### src/rtl/adc_packetizer.sv
// adc_packetizer: packs 12-bit ADC (or test counter) samples into 32-bit
// AXI4-Stream words framed as fixed-length packets, behind a small FWFT FIFO.
module adc_packetizer #(
    parameter int FIFO_DEPTH = 16
) (
    input  logic        clk,
    input  logic        rst,
    input  logic        start,
    input  logic        test_mode,
    input  logic [31:0] packet_size,
    input  logic        adc_valid,
    input  logic [11:0] adc_data,
    output logic [31:0] m_axis_tdata,
    output logic        m_axis_tvalid,
    input  logic        m_axis_tready,
    output logic        m_axis_tlast,
    output logic        busy,
    output logic        overflow,
    output logic        done
);

    localparam int AW = $clog2(FIFO_DEPTH);
    localparam logic [AW:0] PTR_ONE = 1;

    typedef enum logic [1:0] {
        IDLE,
        CAPTURE,
        DRAIN
    } state_t;

    state_t state, state_nx;

    logic [29:0] n_words;
    logic [29:0] pushed;
    logic        tmode;
    logic        phase;
    logic [11:0] tcnt;
    logic [11:0] low_smp;
    logic [11:0] sample;

    logic [32:0] mem [FIFO_DEPTH];
    logic [AW:0] wr_ptr;
    logic [AW:0] rd_ptr;
    logic [32:0] head;

    logic fifo_full;
    logic fifo_empty;
    logic accept;
    logic word_rdy;
    logic push;
    logic pop;
    logic last_word;
    logic unused_size_lsbs;

    assign unused_size_lsbs = ^packet_size[1:0];

    // Full comes from registered pointers only, so a same-cycle pop
    // never makes room for the push that coincides with it.
    assign fifo_empty = (wr_ptr == rd_ptr);
    assign fifo_full  = (wr_ptr[AW] != rd_ptr[AW]) &&
                        (wr_ptr[AW-1:0] == rd_ptr[AW-1:0]);

    assign sample    = tmode ? tcnt : adc_data;
    assign accept    = start && (packet_size[31:2] != 30'd0);
    assign word_rdy  = (state == CAPTURE) && adc_valid && phase;
    assign push      = word_rdy && !fifo_full;
    assign last_word = (pushed + 30'd1) == n_words;
    assign pop       = m_axis_tvalid && m_axis_tready;

    assign head          = mem[rd_ptr[AW-1:0]];
    assign m_axis_tvalid = !fifo_empty;
    assign m_axis_tdata  = fifo_empty ? 32'd0 : head[31:0];
    assign m_axis_tlast  = !fifo_empty && head[32];

    always_ff @(posedge clk) begin
        if (rst) begin
            state <= IDLE;
        end else begin
            state <= state_nx;
        end
    end

    always_comb begin
        state_nx = state;
        unique case (state)
            IDLE: begin
                if (accept) begin
                    state_nx = CAPTURE;
                end
            end
            CAPTURE: begin
                if (push && last_word) begin
                    state_nx = DRAIN;
                end
            end
            DRAIN: begin
                if (pop && m_axis_tlast) begin
                    state_nx = IDLE;
                end
            end
            default: state_nx = IDLE;
        endcase
    end

    always_comb begin
        busy = (state != IDLE);
    end

    always_ff @(posedge clk) begin
        if (rst) begin
            n_words  <= 30'd0;
            pushed   <= 30'd0;
            tmode    <= 1'b0;
            phase    <= 1'b0;
            tcnt     <= 12'd0;
            low_smp  <= 12'd0;
            overflow <= 1'b0;
            done     <= 1'b0;
            wr_ptr   <= '0;
            rd_ptr   <= '0;
        end else begin
            done <= (state == DRAIN) && pop && m_axis_tlast;
            if ((state == IDLE) && accept) begin
                n_words  <= packet_size[31:2];
                tmode    <= test_mode;
                phase    <= 1'b0;
                pushed   <= 30'd0;
                tcnt     <= 12'd0;
                overflow <= 1'b0;
            end else if ((state == CAPTURE) && adc_valid) begin
                phase <= !phase;
                if (tmode) begin
                    tcnt <= tcnt + 12'd1;
                end
                if (!phase) begin
                    low_smp <= sample;
                end else if (fifo_full) begin
                    overflow <= 1'b1;
                end else begin
                    pushed <= pushed + 30'd1;
                end
            end
            if (push) begin
                wr_ptr <= wr_ptr + PTR_ONE;
            end
            if (pop) begin
                rd_ptr <= rd_ptr + PTR_ONE;
            end
        end
    end

    always_ff @(posedge clk) begin
        if (push) begin
            mem[wr_ptr[AW-1:0]] <= {last_word, 4'b0, sample, 4'b0, low_smp};
        end
    end

endmodule
### config.mk
export PLATFORM = ihp-sg13g2
export DESIGN_NAME = adc_packetizer
export DESIGN_NICKNAME = d
export VERILOG_FILES = /design/src/rtl/adc_packetizer.sv
export SDC_FILE = /design/constraint.sdc
export NUM_CORES = 1
export LEC_CHECK = 0
export ABC_CLOCK_PERIOD_IN_PS = 5200
export BUFFER_PORTS_ARGS = -buffer_cell sg13g2_buf_2
export CORE_ASPECT_RATIO = 0.75
export CORE_MARGIN = 20
export CORE_UTILIZATION = 60
export CTS_CLUSTER_SIZE = 5
export DETAILED_ROUTE_END_ITERATION = 6
export PLACE_DENSITY = 0.87
export SYNTH_ARGS = -nofsm -noshare
export SYNTH_HDL_FRONTEND = slang
export SYNTH_SLANG_ARGS = --single-unit
### constraint.sdc
create_clock -name clk -period 5.2 [get_ports clk]
set_clock_uncertainty 0.1 [all_clocks]
set_input_delay 0.78 -clock clk [delete_from_list [all_inputs] [get_ports clk]]
set_output_delay 0.78 -clock clk [all_outputs]
set_load 0.03 [all_outputs]
### ihp-sg13g2_excerpts/config.mk
# Excerpt of ihp-sg13g2/config.mk
# A value set with ?= is a default, which the design's own settings replace.
export DONT_USE_CELLS += \
sg13g2_lgcp_1 \
sg13g2_sighold \
sg13g2_slgcp_1 \
sg13g2_dfrbp_2
export CORE_MARGIN ?= 17.5
export PLACE_DENSITY ?= 0.65
export MIN_ROUTING_LAYER    ?= Metal2
export MAX_ROUTING_LAYER    ?= Metal5
### ihp-sg13g2_excerpts/tech.lef
# Excerpt of ihp-sg13g2/lef/sg13g2_tech.lef
LAYER Metal1
  TYPE ROUTING ;
  DIRECTION HORIZONTAL ;
  PITCH 0.42 ;
  WIDTH 0.16 ;
END Metal1
LAYER Metal2
  TYPE ROUTING ;
  DIRECTION VERTICAL ;
  PITCH 0.48 ;
  WIDTH 0.20 ;
END Metal2
LAYER Metal3
  TYPE ROUTING ;
  DIRECTION HORIZONTAL ;
  PITCH 0.42 ;
  WIDTH 0.20 ;
END Metal3
LAYER Metal4
  TYPE ROUTING ;
  DIRECTION VERTICAL ;
  PITCH 0.48 ;
  WIDTH 0.20 ;
END Metal4
LAYER Metal5
  TYPE ROUTING ;
  DIRECTION HORIZONTAL ;
  PITCH 0.42 ;
  WIDTH 0.20 ;
END Metal5
# Excerpt of ihp-sg13g2/lef/sg13g2_stdcell.lef
SITE CoreSite
  CLASS CORE ;
  SIZE 0.48 BY 3.78 ;
END CoreSite
### ihp-sg13g2_excerpts/setRC.tcl
# Excerpt of ihp-sg13g2/setRC.tcl
# Resistance in kohm and capacitance in pF, per um of wire. Final timing uses extracted values instead.
set_layer_rc -layer Metal2 -resistance 2.53519E-03 -capacitance 1.69121E-04
set_layer_rc -layer Metal3 -resistance 1.54329E-03 -capacitance 1.82832E-04
set_layer_rc -layer Metal4 -resistance 6.31424E-04 -capacitance 1.66454E-04
set_layer_rc -layer Metal5 -resistance 6.84051E-04 -capacitance 8.57431E-05
set_wire_rc -signal -resistance 2.07259E-03 -capacitance 1.73072E-04
set_wire_rc -clock -resistance 2.48603E-03 -capacitance 1.44812E-04
### ihp-sg13g2_excerpts/cells.lib
/* An excerpt, not the whole library; the values are those that the flow read. Cells: for some kinds
   of gate, the type with the most total area after synthesis of run 1. Some cells of the worst
   setup path after synthesis of run 1 are included. Some of that path's arcs have their delay
   table, in full. Where several tables fit an arc's edges, the slowest sets its delay; tables that
   set no delay on this path are left out. The other tables are samples, cut to their first index
   points. Everything else is left out. */
/* ihp-sg13g2/lib/sg13g2_stdcell_typ_1p20V_25C.lib */
library (sg13g2_stdcell_typ_1p20V_25C) {
  delay_model : table_lookup;
  capacitive_load_unit (1,pf);
  leakage_power_unit : "1pW";
  time_unit : "1ns";
  voltage_unit : "1V";
  nom_temperature : 25;
  nom_voltage : 1.2;
  operating_conditions (sg13g2_stdcell_typ_1p20V_25C) {
    process : 1;
    temperature : 25;
    voltage : 1.2;
  }
  power_lut_template (POWER_7x7ds1) {
    variable_1 : input_transition_time;
    variable_2 : total_output_net_capacitance;
  }
  lu_table_template (TIMING_DELAY_7x7ds1) {
    variable_1 : input_net_transition;
    variable_2 : total_output_net_capacitance;
  }
  power_lut_template (passive_POWER_7x1ds1) {
    variable_1 : input_transition_time;
  }
  cell (sg13g2_and2_1) {
    area : 9.072;
    pin (X) {
      direction : "output";
      function : "(A*B)";
      timing () {
        related_pin : "B";
        timing_sense : positive_unate;
        timing_type : combinational;
        cell_fall (TIMING_DELAY_7x7ds1) {
          index_1 ("0.0186, 0.0966, 0.174, 0.3294, 0.6408, 1.263, 2.5074");
          index_2 ("0.001, 0.0234, 0.039, 0.0648, 0.108, 0.18, 0.3");
          values ( \
            "0.0614448, 0.117965, 0.153018, 0.210706, 0.306659, 0.466508, 0.732921", \
            "0.0973659, 0.155017, 0.190214, 0.247848, 0.344, 0.503835, 0.770086", \
            "0.120862, 0.179861, 0.215178, 0.272913, 0.36892, 0.528953, 0.795142", \
            "0.154212, 0.216689, 0.252002, 0.309939, 0.406068, 0.566132, 0.832455", \
            "0.199945, 0.269128, 0.304506, 0.362277, 0.458214, 0.618285, 0.88465", \
            "0.256306, 0.336777, 0.373573, 0.431159, 0.526749, 0.68673, 0.952606", \
            "0.325908, 0.424188, 0.463893, 0.524454, 0.62005, 0.77953, 1.04597" \
          );
        }
      }
    }
    pin (A) {
      direction : "input";
      capacitance : 0.00254256;
    }
    pin (B) {
      direction : "input";
      capacitance : 0.00253612;
    }
  }
  cell (sg13g2_buf_2) {
    area : 9.072;
    pin (X) {
      direction : "output";
      function : "A";
      timing () {
        related_pin : "A";
        timing_sense : positive_unate;
        timing_type : combinational;
        cell_rise (TIMING_DELAY_7x7ds1) {
          index_1 ("0.0186, 0.0966, 0.174, 0.3294, 0.6408, 1.263, 2.5074");
          index_2 ("0.001, 0.0468, 0.078, 0.1296, 0.216, 0.36, 0.6");
          values ( \
            "0.0560683, 0.126202, 0.169967, 0.241918, 0.362315, 0.562233, 0.895548", \
            "0.0935084, 0.164723, 0.20844, 0.280341, 0.400506, 0.601202, 0.934418", \
            "0.117733, 0.190429, 0.234213, 0.306203, 0.42641, 0.626761, 0.960431", \
            "0.152792, 0.229717, 0.272788, 0.344359, 0.46425, 0.664215, 0.997503", \
            "0.200937, 0.287749, 0.330368, 0.401223, 0.520785, 0.719891, 1.05289", \
            "0.26609, 0.368462, 0.411913, 0.48229, 0.601108, 0.800279, 1.13212", \
            "0.354724, 0.48041, 0.528316, 0.600564, 0.719995, 0.917843, 1.24889" \
          );
        }
      }
    }
    pin (A) {
      direction : "input";
      capacitance : 0.00261926;
    }
  }
  cell (sg13g2_dfrbpq_1) {
    area : 48.9888;
    cell_leakage_power : 510.516;
    pin (Q) {
      direction : "output";
      function : "IQ";
    }
    pin (CLK) {
      direction : "input";
      capacitance : 0.00276968;
      internal_power () {
        rise_power (passive_POWER_7x1ds1) {
          index_1 ("0.0186, 0.0966");
          values ( \
            "0.0110468, 0.0106605" \
          );
        }
      }
    }
    pin (D) {
      direction : "input";
      capacitance : 0.00141962;
    }
    pin (RESET_B) {
      direction : "input";
      capacitance : 0.00508666;
    }
    ff (IQ,IQN) {
      clear : "RESET_B'";
      clocked_on : "CLK";
      next_state : "D";
    }
  }
  cell (sg13g2_mux4_1) {
    area : 38.1024;
    cell_leakage_power : 464.975;
    pin (X) {
      direction : "output";
      function : "(A0*(!S0*!S1))+(A1*(S0*!S1))+(A2*(!S0*S1))+(A3*(S0*S1))";
      timing () {
        related_pin : "S0";
        timing_sense : negative_unate;
        timing_type : combinational;
        when : "(A2 * !A3 * S1)";
        cell_fall (TIMING_DELAY_7x7ds1) {
          index_1 ("0.0186, 0.0966, 0.174, 0.3294, 0.6408, 1.263, 2.5074");
          index_2 ("0.001, 0.0234, 0.039, 0.0648, 0.108, 0.18, 0.3");
          values ( \
            "0.194835, 0.275779, 0.316005, 0.376246, 0.473544, 0.633285, 0.898353", \
            "0.234428, 0.315231, 0.355565, 0.416041, 0.513167, 0.672991, 0.938279", \
            "0.259685, 0.3404, 0.380296, 0.440952, 0.538142, 0.697789, 0.963171", \
            "0.296848, 0.377372, 0.417106, 0.477745, 0.574825, 0.734406, 0.999884", \
            "0.352369, 0.433161, 0.472763, 0.533236, 0.630368, 0.789764, 1.05485", \
            "0.432988, 0.514317, 0.554269, 0.61458, 0.711835, 0.871289, 1.13639", \
            "0.545097, 0.628162, 0.66899, 0.729649, 0.827378, 0.987331, 1.25271" \
          );
        }
      }
      internal_power () {
        related_pin : "S1";
        rise_power (POWER_7x7ds1) {
          index_1 ("0.0186, 0.0966, 0.174");
          index_2 ("0.001, 0.0234");
          values ( \
            "0.00743647, 0.00773567", \
            "0.00772987, 0.00809227", \
            "0.00800182, 0.00827592" \
          );
        }
      }
    }
    pin (A0) {
      direction : "input";
      capacitance : 0.0027824;
    }
    pin (A1) {
      direction : "input";
      capacitance : 0.00275974;
    }
    pin (A2) {
      direction : "input";
      capacitance : 0.00278105;
    }
    pin (A3) {
      direction : "input";
      capacitance : 0.00284281;
    }
    pin (S0) {
      direction : "input";
      capacitance : 0.00824878;
    }
    pin (S1) {
      direction : "input";
      capacitance : 0.00501805;
    }
  }
  cell (sg13g2_nand2_1) {
    area : 7.2576;
    cell_leakage_power : 81.2456;
    pin (Y) {
      direction : "output";
      function : "!(A*B)";
    }
    pin (A) {
      direction : "input";
      capacitance : 0.00288593;
    }
    pin (B) {
      direction : "input";
      capacitance : 0.00297812;
    }
  }
  cell (sg13g2_o21ai_1) {
    area : 9.072;
    cell_leakage_power : 126.64;
    pin (Y) {
      direction : "output";
      function : "!((A1+A2)*B1)";
    }
    pin (A1) {
      direction : "input";
      capacitance : 0.00337155;
    }
    pin (A2) {
      direction : "input";
      capacitance : 0.0033406;
    }
    pin (B1) {
      direction : "input";
      capacitance : 0.00320963;
    }
  }
}
Yosys cells after proc, flatten, opt, wreduce, memory -nomap -nowiden
Memories as Yosys holds them, arrays and structs flattened. A register that Yosys moved wholly into a read port is not among the register bits.
Index checks and enable logic that the tools add are counted.
Storage, ports and cells
  register bits after elaboration: 100
  RAM bits: 400
  output and inout port bits: 37
  logic and storage cells: 62
  memories kept: 1
Cells by class
  add/sub/neg operators: 4
  eq/ne operators: 9
  muxes and demuxes: 10
  bitwise operators: 3
  reduce and logical (&&, ||, !) cells: 24
Memories
  mem: words 16, width 25, rd ports 1, clocked after Yosys merged registers in 1, write ports 1, line 41  | logic [32:0] mem [FIFO_DEPTH];
Operators by type and width (number)
  2-to-1 mux 32 bit: 1
  adder 30 x 1 -> 30 bit, second input constant: 1
  equality test 30 bit: 1
  nonzero test 30 bit: 1
  adder 12 x 1 -> 12 bit, second input constant: 1
  logical AND 1 bit: 12
  2-to-1 mux 12 bit: 1
  AND reduction 3 bit: 4
  adder 5 x 1 -> 5 bit, second input constant: 2
  2-to-1 mux 4 bit: 2
  2-to-1 mux 2 bit: 3
  case mux 2 bit (3 select lines): 1
  equality test 5 bit: 1
  equality test 4 bit: 1
  inequality test 2 bit, second input constant: 2
  logical NOT 1 bit: 3
  inverter 1 bit: 3
  equality test 2 x 1 -> 1 bit, second input constant: 1
  equality test 2 bit, second input constant: 1
  logical NOT 2 bit: 1
  2-to-1 mux 1 bit: 2
  inequality test 2 x 1 -> 1 bit, second input constant: 1
  AND reduction 2 bit: 1
  nonzero test 2 bit: 1
  other kinds (2): 2

Logic depth before layout (Yosys ltp)
Gate-level depths: netlist of run 1.
  depth after elaboration: 7
  gate-level depth with buffers: 13

Worst setup path after synthesis of run 1
Ideal clock, no wire load.
  kind: register to output
  from: register with a tool-made name
  to: output m_axis_tdata[10]
  data arrival time: 1525 ps
  setup slack: 2795 ps
  stages on the path, launching flop included: 7
  path buffers: 3
  cell sequence: dfrbpq_1 buf_1 buf_2 buf_1 mux4_1 mux4_1 and2_1
RTL lines
  to (decl): line 13  | output logic [31:0] m_axis_tdata,

Cells and area after synthesis of run 1, for the excerpt's cell types
Cells by type
  dfrbpq_1: number 504, area of all instances 24690.4 µm²
  mux4_1: number 125, area of all instances 4762.8 µm²
  o21ai_1: number 193, area of all instances 1750.9 µm²
  nand2_1: number 217, area of all instances 1574.9 µm²
  buf_2: number 67, area of all instances 607.8 µm²
  and2_1: number 49, area of all instances 444.5 µm²
  types not in the excerpt (29): number 968, area of all instances 11064.1 µm²
  all cells: number 2123, area of all instances 44895.4 µm²

Worst setup path after synthesis of run 1, arc by arc
Ideal clock, no wire load.
Start of the path
  kind: register to output
  clock arrival at the launching flip-flop: 0.0000 ns
Arcs
  dfrbpq_1: arc CLK -> Q, edge in and out rise -> rise, slew at the input 0.0000 ns, output load 0.0074 pF, arc delay 0.1659 ns
  buf_1: arc A -> X, edge in and out rise -> rise, slew at the input 0.0416 ns, output load 0.0294 pF, arc delay 0.1419 ns
  buf_2: arc A -> X, edge in and out rise -> rise, slew at the input 0.1277 ns, output load 0.0682 pF, arc delay 0.2050 ns
  buf_1: arc A -> X, edge in and out rise -> rise, slew at the input 0.1477 ns, output load 0.0983 pF, arc delay 0.3722 ns
  mux4_1: arc S0 -> X, edge in and out rise -> fall, slew at the input 0.4061 ns, output load 0.0027 pF, arc delay 0.3167 ns
  mux4_1: arc A1 -> X, edge in and out fall -> fall, slew at the input 0.0457 ns, output load 0.0025 pF, arc delay 0.1777 ns
  and2_1: arc B -> X, edge in and out fall -> fall, slew at the input 0.0450 ns, output load 0.0300 pF, arc delay 0.1454 ns
At the end point
  data arrival time: 1.5248 ns
  required time: 4.3200 ns
  setup slack: 2.7952 ns

==> flow_summary_export.csv, run 1 <==
group,metric,value,unit
place,place_congestion,0.498,
timing,worst_pin_slew,598,ps
drt,drt_iter0_markers,1148,
grt,grt_max_degree,17,
grt,grtUsageTotal,12.1,%
drt,ant_nets,0,
clock_network,cts_buffers,118,
drt,vias,18000,
clock_network,cts-root-buf,"buf_16",
clock_network,clk_latency,340,ps
yosys,synth.most_common_cell,"dfrbpq_1",
clock_network,path_clk_slew,20,ps
drt,wl_metal3,39700,um
grt,grt.overflow.total,0,
yosys,yosysTopAreaCell,"dfrbpq_1",
cells_and_area,diodes,0,
critical_path,slowest_delay,430,ps
critical_path,path_class,"reg2out",
yosys,synth_cells,2123,
power_and_ir_drop,leakagePower,1600,nW
clock_network,clkSinkCount,504,
drt,drcViolationCount,0,
place,dp_hpwl,63200,um
drt,wl_per_cell,33.2,um
die,ios,87,
timing,finalHoldViolations,0,
yosys,ys_ff_latch,504,
cells_and_area,drive_gt1_share,7.83,%
timing,grt_setup_unrepaired,"no",
hold_path,hold_class,"reg2reg",
power_and_ir_drop,fin_total_pwr,10.8,mW
place,numPortBuffers,76,
critical_path,path_cells,"buf_2, buf_1, buf_1, mux4_1, mux4_1, and2_1, buf_2",
critical_path,arrival,2650,ps
drt,viasPerCell,6.44,
grt,grt_pass1_vias,18400,
die,tap-cell-count,0,
clock_network,postCtsResizedCells,0,
grt,grtUsagemetal2,30.6,%
timing,whs,181,ps
die,dieHeight,277,um
clock_network,cts_setup_buffers,0,
die,fp.dieArea,98500,um2
clock_network,tritoncts,"done",
yosys,synth_commonest_cells,"504 x dfrbpq_1, 217 x nand2_1, 197 x mux2_1",
critical_path,critPathSlowestCell,"buf_1",
drt,first_pass_iters,4,
clock_network,cts_hold_buf,0,
yosys,synth_area_leaders,"dfrbpq_1 55%, mux4_1 11%, mux2_1 8.0%, o21ai_1 3.9%, nand2_1 3.5%",
yosys,synth_ff_type,"dfrbpq_1",
timing,final.period_utilization,67.9,%
yosys,synth_area_per_cell,21.1,um2
yosys,ys_warn_count,1,
drt,dr_wl_metal4,4460,um
timing,period_minus_slack,3530,ps
clock_network,htreeDepth,4,
grt,metal3_usage,18.6,%
clock_network,clockBufferDepth,3,
die,start_util,61.7,%
timing,drv_fanout,1,
timing,slew_violations,0,
critical_path,path_max_fanout,8,
power_and_ir_drop,ir_worst_vdd,0.00410,V
timing,fmax,283,MHz
outcome,violations,"max-fanout violations",
yosys,synth_top_area_share,55.0,%
yosys,synthDistinctLibCells,35,
yosys,synth.cell_area,44900,um2
power_and_ir_drop,powerDensity,198,nW/um2
die,rows,61,
critical_path,setup.worst_path.end_class,"output pin",
die,die_x,356,um
drt,postRouteWirelength,92900,um
critical_path,startpoint_type,"register",
outcome,status,"finished, violations left",
timing,slew_headroom,76.2,%
critical_path,cp.required,4320,ps
grt,grt_pass1_wl,141000,um
timing,final-setup-viol-count,0,
drt,wirelength_metal2,48700,um
run,maxCapViolations,0,
die,core_region_area,72700,um2
grt,metal4_usage,0.601,%
grt,antenna_found_initial,0,
yosys,ys_seq_area_share,55.0,%
cells_and_area,nets,2837,
grt,grt.busiest_layer,"Metal2",
cells_and_area,area_delta_synth_final,21.0,%
timing,fin_setup_tns,0,ps
==> power by group <==
part	switching [mW]	internal, mW	total [mW]
Clock	1.45	3.59	5.03
Sequential	0.0350	5.34	5.38
Combinational	0.220	0.153	0.373
Total	1.70	9.08	10.8
==> worst paths after layout <==
check / cells after the start / slack, ps / from / endpoint
worst max-delay path: 7 / 1670 / register / m_axis_tdata[21]
worst min-delay path: 2 / 180 / mem[11][13] / mem[11][13]
worst max register to register: 9 / 2140 / pushed[1] / mem[12][24]
worst min register to register: 2 / 180 / mem[11][13] / mem[11][13]
==> layout by cell type, fill, tap and decap left out, types with 77 or more instances in the layout <==
cell type | Yosys | final
dfrbpq_1 | 504 | 504
tiehi | 1 | 504
buf_1 | 160 | 219
nand2_1 | 217 | 217
mux2_1 | 197 | 197
o21ai_1 | 193 | 193
nor2_1 | 166 | 166
buf_16 | 1 | 129
a21oi_1 | 127 | 127
mux4_1 | 125 | 125
buf_2 | 67 | 77
==> worst max-delay path: cells and delay by family, from the launching register on <==
kind                   cells  cell delay (ps)
and+or+nand+nor            1              100
DFF                        1              380
buffers and inverters      4             1250
muxes                      2              590
==> registers in the layout (all words and copies together) (netlist names), named ones only <==
signal,count
rd_ptr,5
state,2
tmode,1
low_smp,12
overflow,1
wr_ptr,5
done,1
phase,1
tcnt,12
pushed,30
mem,400
n_words,30
==> cell families (layout without fill, tap and decap cells) <==
logic type | Yosys count | after routing | share of synthesized area (%)
other | 2 | 512 | 0.0323
AND/OR/NAND/NOR | 595 | 595 | 11.2
buffers and inverters | 282 | 446 | 5.59
flip-flops | 504 | 504 | 55.0
XOR/XNOR | 87 | 87 | 2.81
multiplexers | 322 | 322 | 18.6
AO/OA/AOI/OAI | 331 | 331 | 6.79
==> per-layer routing <==
metal,part of all wire [%],vias to the layer above
Metal5,0.020,-
Metal3,43,668
Metal2,52,8610
Metal4,4.8,4
Metal1,-,8734
==> per-stage QoR <==
step                      util (%)  area (um2)  std cells  worst slack, ps
after floorplan                  -       48600       2633             2800
after global placement        66.7       48500       2667             2100
after detailed placement      66.7       48500       2667             2040
after CTS                     74.7       54300       2797             1620
after global routing          74.7       54300       2797             1510
final                         74.7       54300       2797             1670
==> layout make-up <==
class / count / area [um2]
Clock inverter: 1 / 5.44
Inverter: 20 / 109
Tie cell: 512 / 3720
Timing Repair Buffer: 296 / 2290
Sequential cell: 504 / 24700
Multi-Input combinational cell: 1335 / 17700
Fill cell: 2607 / 18400
Clock buffer: 129 / 5850
Note: power is estimated with default switching activity, not from simulation.
==> run 2: changes to the inputs <==
Settings changed: ABC_CLOCK_PERIOD_IN_PS 5200 to 3640.
Clock period 5.2 ns to 3.64 ns, I/O delays scaled along.
==> flow_summary_export.csv, run 2 (synthesis results as in run 1) <==
group,metric,value,unit
grt,grt_pass1_wl,141000,um
critical_path,path_buf_inv,4,
drt,postRouteWirelength,92200,um
die,die_x,356,um
die,tap-cell-count,0,
power_and_ir_drop,ir_worst_vdd,0.00544,V
drt,ant_nets,0,
critical_path,path_max_fanout,8,
outcome,violations,"max-fanout violations",
grt,antenna_found_initial,0,
clock_network,postCtsResizedCells,0,
cells_and_area,mostFrequentLayoutCells,"504 x dfrbpq_1, 504 x tiehi, 222 x buf_1",
cells_and_area,fillers,2616,
cells_and_area,nets,2845,
critical_path,cp_common_cell,"buf_2",
timing,fin_setup_tns,0,ps
place,dp_hpwl,63300,um
timing,worst_pin_slew,821,ps
die,core_region_area,72700,um2
critical_path,critPathSlowestCell,"dfrbpq_1",
critical_path,ff2ff_setup_slack,760,ps
timing,finalHoldViolations,0,
cells_and_area,area_delta_synth_final,21.2,%
outcome,status,"finished, violations left",
run,maxCapViolations,0,
die,ios,87,
timing,final-setup-viol-count,0,
critical_path,timing.rr.end,"mem[3][24]",
clock_network,htreeDepth,4,
clock_network,cts_buffers,118,
clock_network,clkSinkCount,504,
die,fp.dieArea,98500,um2
critical_path,crit-reg2reg-launch,"pushed[1]",
clock_network,clockBufferDepth,3,
timing,drv_fanout,1,
drt,vias,18000,
drt,drt_iter0_markers,1250,
critical_path,crit_cells,7,
clock_network,path_clk_slew,20,ps
drt,first_pass_iters,5,
clock_network,tritoncts,"done",
power_and_ir_drop,powerDensity,283,nW/um2
drt,drcViolationCount,0,
die,start_util,61.7,%
timing,period_minus_slack,2980,ps
critical_path,reg2reg_depth,10,
power_and_ir_drop,leakagePower,1590,nW
timing,slew_headroom,67.3,%
grt,grt.overflow.total,0,
clock_network,cts-root-buf,"buf_16",
place,place_congestion,0.502,
grt,grt_max_degree,17,
timing,final.period_utilization,81.8,%
cells_and_area,diodes,0,
place,numPortBuffers,76,
critical_path,path_class,"reg2out",
grt,grtUsageTotal,12.1,%
clock_network,cts_hold_buf,0,
die,dieHeight,277,um
timing,slew_violations,0,
critical_path,arrival,2330,ps
cells_and_area,drive_gt1_share,7.99,%
timing,fmax,336,MHz
die,rows,61,
timing,grt_setup_unrepaired,"no",
clock_network,cts_setup_buffers,0,
critical_path,path_cells,"buf_2, buf_1, buf_2, mux4_1, mux4_1, and2_1, buf_2",
critical_path,cp.required,2990,ps
critical_path,crit_end,"m_axis_tdata[21]",
critical_path,startpoint_type,"register",
cells_and_area,stdcell_count,2805,
drt,viasPerCell,6.43,
drt,wl_per_cell,32.9,um
critical_path,slowest_delay,400,ps
grt,grt_pass1_vias,18500,
hold_path,hold_class,"reg2reg",
critical_path,critPathTopFamily,"buffers and inverters",
clock_network,clk_latency,340,ps
critical_path,setup.worst_path.end_class,"output pin",
place,place_inst,2675,
cells_and_area,largest_register_ffs,400,
cells_and_area,finish.utilization,74.8,%
-- run 2: changes by cell type in the layout (fill, tap and decap cells not counted), sizes merged --
cell  delta
buf      +8
-- run 2: worst register-to-register path: stages (launching register included) --
cell	delay [ps]
dfrbpq_1	250
nand4_1	340
buf_1	240
nor4_1	230
xnor2_1	150
o21ai_1	130
nor4_1	260
nand4_1	530
buf_1	220
buf_1	160
o21ai_1	130
-- run 2: area by class of cell --
cell class / count / area (um2) / area share, %
Timing Repair Buffer: 304 / 2360 / 4.34
Multi-Input combinational cell: 1335 / 17700 / 32.5
Clock inverter: 1 / 5.44 / 0.0100
Clock buffer: 129 / 5850 / 10.8
Tie cell: 512 / 3720 / 6.83
Inverter: 20 / 109 / 0.200
Sequential cell: 504 / 24700 / 45.4
-- run 2: report_power, final --
group	internal [mW]	total, mW	switching (mW)
Clock	5.12	7.16	2.03
Combinational	0.220	0.540	0.320
Sequential	7.63	7.68	0.0474
Total	13.0	15.4	2.40
-- run 2: worst min-delay path by stage --
stage / start / endpoint / cells after the start
2_1_floorplan: mem[14][24] / mem[14][24] / 2
3_3_place_gp: mem[13][14] / mem[13][14] / 2
3_5_place_dp: mem[11][24] / mem[11][24] / 2
4_1_cts: mem[11][24] / mem[11][24] / 2
5_1_grt: mem[15][24] / mem[15][24] / 2
6_report: mem[11][21] / mem[11][21] / 2
-- run 2: metal layers --
layer	vias up	GRT usage [%]	wire length, um	part of all wire, %
Metal3	685	18.2	38400	42
Metal2	8596	31.1	49100	53
Metal1	8751	-	-	-
Metal5	-	0	6	0.0065
Metal4	4	0.451	4640	5.0
-- run 2: stage by stage --
| step | total power, mW | setup slack (ps) | hold slack (ps) | cell area, um2 |
|---|---|---|---|---|
| after detailed placement | 8.24 | 633 | 177 | 48600 |
| after CTS | 15.4 | 646 | 183 | 54400 |
| after global placement | 8.22 | 719 | 171 | 48600 |
| after global routing | 15.6 | 538 | 199 | 54400 |
| final | 15.4 | 662 | 182 | 54400 |
| after floorplan | 8.10 | 1470 | 162 | 48600 |
